### config.mk
export PLATFORM = ihp-sg13g2
export DESIGN_NAME = btn_pulse_gen_flat
export DESIGN_NICKNAME = d
export VERILOG_FILES = /design/src/rtl/btn_pulse_gen_if.sv /design/src/rtl/btn_pulse_gen.sv /design/src/flat_wrapper.sv
export SDC_FILE = /design/constraint.sdc
export NUM_CORES = 1
export LEC_CHECK = 0
export BUFFER_PORTS_ARGS = -buffer_cell sg13g2_buf_2
export CELL_PAD_IN_SITES_DETAIL_PLACEMENT = 1
export CELL_PAD_IN_SITES_GLOBAL_PLACEMENT = 2
export CORE_MARGIN = 20
export CORE_UTILIZATION = 25
export CTS_BUF_LIST = sg13g2_buf_4
export DETAILED_ROUTE_END_ITERATION = 10
export MAX_ROUTING_LAYER = Metal4
export PLACE_DENSITY = 0.65
export SETUP_SLACK_MARGIN = 0.5
export SKIP_LAST_GASP = 1
export SLEW_MARGIN = 20
export SYNTH_ARGS = -nofsm -noshare
export SYNTH_HDL_FRONTEND = slang
export SYNTH_SLANG_ARGS = --single-unit
### constraint.sdc
create_clock -name clk -period 1.5 [get_ports clk]
set_input_delay 0.075 -clock clk [delete_from_list [all_inputs] [get_ports clk]]
set_output_delay 0.075 -clock clk [all_outputs]
set_load 0.05 [all_outputs]
### src/rtl/btn_pulse_gen_if.sv
// Button conditioning bus: raw button and repeat enable in, clean pulse and
// debounced level out.
interface btn_pulse_gen_if;
   logic btn_raw;
   logic repeat_en;
   logic pulse;
   logic pressed;

   modport master (
      output btn_raw,
      output repeat_en,
      input  pulse,
      input  pressed
   );

   modport slave (
      input  btn_raw,
      input  repeat_en,
      output pulse,
      output pressed
   );
endinterface

### src/rtl/btn_pulse_gen.sv
// Turns a bouncing push-button into single-cycle count-enable pulses, with
// a 2-FF synchronizer, a debounce FSM and optional auto-repeat while held.
module btn_pulse_gen #(
   parameter int DEBOUNCE_CYCLES = 16,
   parameter int REPEAT_DELAY    = 64,
   parameter int REPEAT_PERIOD   = 8
) (
   input logic          clk,
   input logic          rst,
   btn_pulse_gen_if.slave bus
);

   localparam int MAXP_A = (DEBOUNCE_CYCLES > REPEAT_DELAY) ? DEBOUNCE_CYCLES : REPEAT_DELAY;
   localparam int MAXP   = (MAXP_A > REPEAT_PERIOD) ? MAXP_A : REPEAT_PERIOD;
   localparam int CW     = $clog2(MAXP);

   localparam logic [CW-1:0] DEB_LAST = CW'(DEBOUNCE_CYCLES - 1);
   localparam logic [CW-1:0] RD_LAST  = CW'(REPEAT_DELAY - 1);
   localparam logic [CW-1:0] RP_LAST  = CW'(REPEAT_PERIOD - 1);

   typedef enum logic [1:0] {IDLE, DEB_PRESS, HELD, DEB_RELEASE} state_t;
   typedef enum logic {PH_DELAY, PH_PERIOD} phase_t;

   logic          sync1;
   logic          btn_s;
   state_t        state,   state_n;
   logic [CW-1:0] deb_cnt, deb_n;
   logic [CW-1:0] rep_cnt, rep_n;
   phase_t        phase,   phase_n;
   logic          pulse_q, pulse_n;
   logic          pressed_q, pressed_n;

   always_ff @(posedge clk) begin
      if (rst) begin
         sync1     <= 1'b0;
         btn_s     <= 1'b0;
         state     <= IDLE;
         deb_cnt   <= '0;
         rep_cnt   <= '0;
         phase     <= PH_DELAY;
         pulse_q   <= 1'b0;
         pressed_q <= 1'b0;
      end else begin
         sync1     <= bus.btn_raw;
         btn_s     <= sync1;
         state     <= state_n;
         deb_cnt   <= deb_n;
         rep_cnt   <= rep_n;
         phase     <= phase_n;
         pulse_q   <= pulse_n;
         pressed_q <= pressed_n;
      end
   end

   // Timers only count up to their limit and are cleared whenever a state is entered.
   always_comb begin
      state_n   = state;
      deb_n     = deb_cnt;
      rep_n     = rep_cnt;
      phase_n   = phase;
      pulse_n   = 1'b0;
      pressed_n = pressed_q;
      case (state)
         IDLE: begin
            if (btn_s) begin
               state_n = DEB_PRESS;
               deb_n   = '0;
            end
         end
         DEB_PRESS: begin
            if (!btn_s) begin
               state_n = IDLE;
               deb_n   = '0;
            end else if (deb_cnt == DEB_LAST) begin
               state_n   = HELD;
               deb_n     = '0;
               pulse_n   = 1'b1;
               pressed_n = 1'b1;
               rep_n     = '0;
               phase_n   = PH_DELAY;
            end else begin
               deb_n = deb_cnt + CW'(1);
            end
         end
         HELD: begin
            if (!btn_s) begin
               state_n = DEB_RELEASE;
               deb_n   = '0;
            end else if (!bus.repeat_en) begin
               rep_n   = '0;
               phase_n = PH_DELAY;
            end else if ((phase == PH_DELAY  && rep_cnt == RD_LAST) ||
                         (phase == PH_PERIOD && rep_cnt == RP_LAST)) begin
               pulse_n = 1'b1;
               rep_n   = '0;
               phase_n = PH_PERIOD;
            end else begin
               rep_n = rep_cnt + CW'(1);
            end
         end
         DEB_RELEASE: begin
            // A release bounce returns to HELD silently and restarts the repeat delay.
            if (btn_s) begin
               state_n = HELD;
               deb_n   = '0;
               rep_n   = '0;
               phase_n = PH_DELAY;
            end else if (deb_cnt == DEB_LAST) begin
               state_n   = IDLE;
               deb_n     = '0;
               pressed_n = 1'b0;
            end else begin
               deb_n = deb_cnt + CW'(1);
            end
         end
         default: begin
            state_n = IDLE;
            deb_n   = '0;
            rep_n   = '0;
            phase_n = PH_DELAY;
         end
      endcase
   end

   assign bus.pulse   = pulse_q;
   assign bus.pressed = pressed_q;

endmodule

### src/flat_wrapper.sv
// flat-port wrapper written by rule: the top's interface ports become plain ports
module btn_pulse_gen_flat 
#(
   parameter int DEBOUNCE_CYCLES = 16,
   parameter int REPEAT_DELAY    = 64,
   parameter int REPEAT_PERIOD   = 8
)
  (clk, rst, bus_btn_raw, bus_repeat_en, bus_pulse, bus_pressed);
  btn_pulse_gen_if bus_i ();
  input logic clk;
  input logic rst;
  input wire logic [$bits(bus_i.btn_raw)-1:0] bus_btn_raw;
  input wire logic [$bits(bus_i.repeat_en)-1:0] bus_repeat_en;
  output wire logic [$bits(bus_i.pulse)-1:0] bus_pulse;
  output wire logic [$bits(bus_i.pressed)-1:0] bus_pressed;
  assign bus_i.btn_raw = bus_btn_raw;
  assign bus_i.repeat_en = bus_repeat_en;
  assign bus_pulse = bus_i.pulse;
  assign bus_pressed = bus_i.pressed;
  btn_pulse_gen #(.DEBOUNCE_CYCLES(DEBOUNCE_CYCLES), .REPEAT_DELAY(REPEAT_DELAY), .REPEAT_PERIOD(REPEAT_PERIOD)) u_core (.clk(clk), .rst(rst), .bus(bus_i));
endmodule
* After elaboration in Yosys (flattened, before gate mapping)
Cells that the tools add are included.
** Word-level totals
- Bits in registers :: 19
- Logic and storage cells :: 75
- Output and inout port bits :: 2
- Input bits :: 4
** Operators by class
- Bitwise gates (word level) :: 1
- Multiplexer cells :: 36
- Reductions and logical operators :: 11
- Equal/unequal tests :: 17
- Add/subtract/negate cells :: 2
** Operators with widths (count)
- $mux 6 :: 10
- $pmux 6 s4 :: 1
- $pmux 6 s3 :: 1
- $mux 1 :: 14
- $add 6x1->6 const B :: 2
- $mux 2 :: 6
- $ne 2x1->1 const B :: 6
- $reduce_and 5->1 :: 2
- $pmux 2 s4 :: 1
- $eq 6x3->1 const B :: 1
- $eq 6x4->1 const B :: 1
- $eq 6x6->1 const B :: 1
- $reduce_and 6->1 :: 1
- $eq 2x2->1 const B :: 2
- $ne 2x2->1 const B :: 2
- $pmux 1 s2 :: 2
- $reduce_and 4->1 :: 1
- $ne 3x1->1 const B :: 1
- $ne 3x2->1 const B :: 1
- $ne 3x3->1 const B :: 1
- $pmux 1 s3 :: 1
- $reduce_bool 3->1 :: 1
- $eq 2x1->1 const B :: 1
- $logic_and 1x1->1 :: 2
- other kinds (5) :: 5

* Depth between registers and ports, before layout
- Word-level depth :: 7
- Gate-level depth with buffers :: 7
- Mapped depth without buffers :: 5

* Worst setup path after synthesis
Ideal clock, no wire load.
- Path kind :: flip-flop to flip-flop
- Start point :: reg u_core.deb_cnt[0]
- End point :: reg u_core.rep_cnt[5]
- Data required time :: 1374 ps
- Path slack :: 348 ps
- Clock period less this slack :: 1152 ps
- Arrival :: 1026 ps
- Library setup time :: 126 ps
- Buffers on the path :: 2
- Stages on the path, launching flop included :: 8
- Cells stage by stage :: dfrbpq_1 > and4_2 > and3_1 > buf_8 > o21ai_1 > buf_4 > or4_1 > a21oi_1
** Between the ends
- Word-level cells in the longest chain between the ends :: 3
** RTL lines
- from (decl) :: line btn_pulse_gen.sv:27 : logic [CW-1:0] deb_cnt, deb_n;
- from (signal assigned) :: line btn_pulse_gen.sv:47 : deb_cnt <= deb_n;
- $eq 6x4->1 :: line btn_pulse_gen.sv:74 : end else if (deb_cnt == DEB_LAST) begin
- $ne 2x1->1 (no line)
- $reduce_and 5->1 (no line)
- to (signal assigned) :: line btn_pulse_gen.sv:48 : rep_cnt <= rep_n;
- to (decl) :: line btn_pulse_gen.sv:28 : logic [CW-1:0] rep_cnt, rep_n;
No other way between the ends.
A chain may end at the register's enable or synchronous reset.

* Worst setup path in the final report
- Start point :: reg u_core.deb_cnt[3]
- End point :: reg u_core.rep_cnt[5]
The elaborated chain is that of the path after synthesis.

==> run summary <==
Status: completed
Gate power share: 0.025
Max rail drop VDD: 1950 uV
Cts bufs inserted: 5
Via count: 921
Leak: 297 nW
Largest family of logic cells by synthesized area: simple AND/OR/NAND/NOR gates
Post-synth top area share: 0.494
Final GP Congestion: 0.580
Initial antenna violation count: 0
Largest net degree at the start of global routing: 9
Synthesized instance count: 119
Tapcells: 0
Max-fanout violation count: 0
Synth area leader: dfrbpq_1
Setup Viol. Count Final: 0
WS Path Type: flop to flop
Fmax: 948 MHz
Metal4 Resource Use GR: 0
CP top delay family: simple AND/OR/NAND/NOR gates
Detailed Place HPWL: 2.33 mm
Compound-Gate Fraction of Synth Area: 0.143
Synth area leaders: dfrbpq_1 (49%), nor2_1 (6.9%), a21oi_1 (5.3%)
Slowest-stage cell, CP: dfrbpq_2
Die area: 16100 um2
Clock power frac: 0.261
Root Driver: buf_4
Worst path max stage delay: 0.19 ns
Total gr overflow: 0
Clk sinks: 19
Most common flop cell mapped by yosys: dfrbpq_1
Period minus WS final: 1.06 ns
DRT Wirelength: 3.43 mm
XOR/XNOR Fraction of Synth Area: 0.0385
Register bit total from synthesis: 19
Crit start category: flop
Share of cells above drive strength 1: 0.165
CTS tree: built
Sum of negative setup slack: 0 ns
Boundary pin count: 6
Drt pass-1 iters: 4
Worst Hold Class: input pin to flop
CP required: 1.56 ns
Antenna cells: 0
Drt wl/cell: 20.9 um
Post-Layout Inst Area: 2270 um2
Core Footprint: 7190 um2
GR Util Metal2: 0.0826
Post-route DRC: 0
Psw: 0.142 mW
Setup Slack @ Placement: 0.250 ns
Slew HR: 0.923
Post-synth cell types: 26
Post-DRT Antenna Nets: 0
DP Area: 2020 um2
NumNets Final: 167
Worst Path Buf+Inv: 1
Commonest cells in the netlist: dfrbpq_1 (19), nor2_1 (18), a21oi_1 (11)
Final period utilization: 0.703
Vias per inst: 5.62
Sequential power share: 0.714
Most used routing layer: Metal2
Die X: 127 um
Rows: 22
Overall die height: 127 um
Clk Latency, worst-skew pair: 0.19 ns
PortBufs: 5
Slew @ Worst Pin: 0.193 ns
Syn_area_per_cell: 15.8 um2
Worst hold slack: 0.0360 ns
Power density cells: 426 nW/um2
Synth Warn #: 1
Cts hold-fix bufs: 0
Post-synthesis mux area share: 0
Htree depth: 2
P&R area growth vs syn: 20.4%
Max_cap viols: 0
Count leader, synth: dfrbpq_1
Switch share: 0.147
1st-iter DRT viols: 45
Initial Utilization: 0.262
Sequential share of the synthesized area: 0.494
Vias in the first global route: 957
Worst setup margin: 0.445 ns
CP Cell Sequence: and4_2, and3_2, o21ai_1, buf_4, or4_1, a21oi_2
Critical path fanouts, max: 4
Simple-Gate Fraction of Synth Area: 0.251
Final hold violation count: 0
Global-route usage over all layers: 0.0435
Maximum buffer depth of the clock tree: 2
Metal3 Use GR: 0.0468
CP arrival: 1.12 ns
Max-slew violations: 0
Worst Skew: 0.00835 ns
Synthesized area: 1880 um2
Clock slew seen by the registers of the worst setup and hold paths: 0.05 ns
Unrepaired setup endpoints after global routing: yes
First-pass GRT wire length: 5.44 mm
Internal power: 0.824 mW
Crit end category: flop
==> final cells by class <==
class / instances / area, um2
multi-input combinational: 84 / 835
tie: 19 / 138
inverter: 9 / 49.0
fill: 541 / 4920
timing repair buffer: 25 / 216
sequential: 19 / 942
clock buffer: 5 / 72.6
clock inverter: 3 / 16.3
==> cell usage in the layout, fill, tap and decap left out, types with 2 or more instances in the layout <==
cell type,Yosys,layout
nor3_1,2,2
dfrbpq_1,19,13
buf_4,3,8
and2_1,3,3
nand2_1,4,4
buf_1,2,15
tiehi,1,19
or4_1,4,4
nand3_1,3,3
buf_2,0,7
a21oi_1,11,8
nand4_1,2,2
a22oi_1,7,7
inv_1,9,12
xnor2_1,5,5
o21ai_1,9,9
dfrbpq_2,0,6
nor2b_1,7,7
a21oi_2,0,3
nor2_1,18,17
==> power groups by stage <==
stage | sequential (mW) | combinational, mW | clock [mW]
floorplan | 0.697 | 0.0144 | 0
global placement | 0.698 | 0.0201 | 0
detailed placement | 0.697 | 0.0204 | 0
CTS | 0.689 | 0.0210 | 0.265
global route | 0.688 | 0.0276 | 0.287
finish | 0.690 | 0.0239 | 0.253
==> worst paths after layout <==
| check | to | from | slack, ns | cells after the start |
|---|---|---|---|---|
| setup / recovery | u_core.rep_cnt[5]$_SDFFE_PP0P_ | u_core.deb_cnt[3]$_SDFFE_PP0P_ | 0.44 | 6 |
| hold / removal | u_core.sync1$_SDFF_PP0_ | bus_btn_raw | 0.04 | 2 |
| setup reg to reg | u_core.rep_cnt[5]$_SDFFE_PP0P_ | u_core.deb_cnt[3]$_SDFFE_PP0P_ | 0.44 | 6 |
| hold reg to reg | u_core.btn_s$_SDFF_PP0_ | u_core.sync1$_SDFF_PP0_ | 0.26 | 1 |
==> sequential cells by signal, indices dropped and copies added (netlist names) <==
register and cells:
u_core.btn_s 1, u_core.bus.pressed 1, u_core.bus.pulse 1, u_core.deb_cnt 6
u_core.phase 1, u_core.rep_cnt 6, u_core.state 2, u_core.sync1 1
==> cell families (layout without fill, tap and decap cells) <==
logic type / after synthesis / after routing
other: 1 / 19
XOR/XNOR: 5 / 5
AND/OR/NAND/NOR: 51 / 51
flip-flops: 19 / 19
AO/OA/AOI/OAI: 28 / 28
buffers and inverters: 15 / 42
==> what timing repair did <==
action                                  4_1_cts  5_1_grt
endpoints found under the setup margin        8       12
pin swaps                                     3        7
endpoints found under the hold margin         0        0
setup buffers                                 8        6
gates cloned                                  0        0
gates resized for setup                       5        9
==> stage by stage <==
stage | util | power, mW | std cells
floorplan | - | 0.711 | 137
global placement | 0.282 | 0.718 | 142
detailed placement | 0.282 | 0.718 | 142
CTS | 0.305 | 0.975 | 158
global route | 0.316 | 1.00 | 164
finish | 0.316 | 0.966 | 164
==> routing by layer <==
| layer | wire length [um] | vias to the layer above |
|---|---|---|
| Metal5 | 0 | - |
| Metal4 | 86 | 0 |
| Metal3 | 1420 | 14 |
| Metal2 | 1920 | 417 |
| Metal1 | - | 490 |
Power figures use the tool's default switching activity.
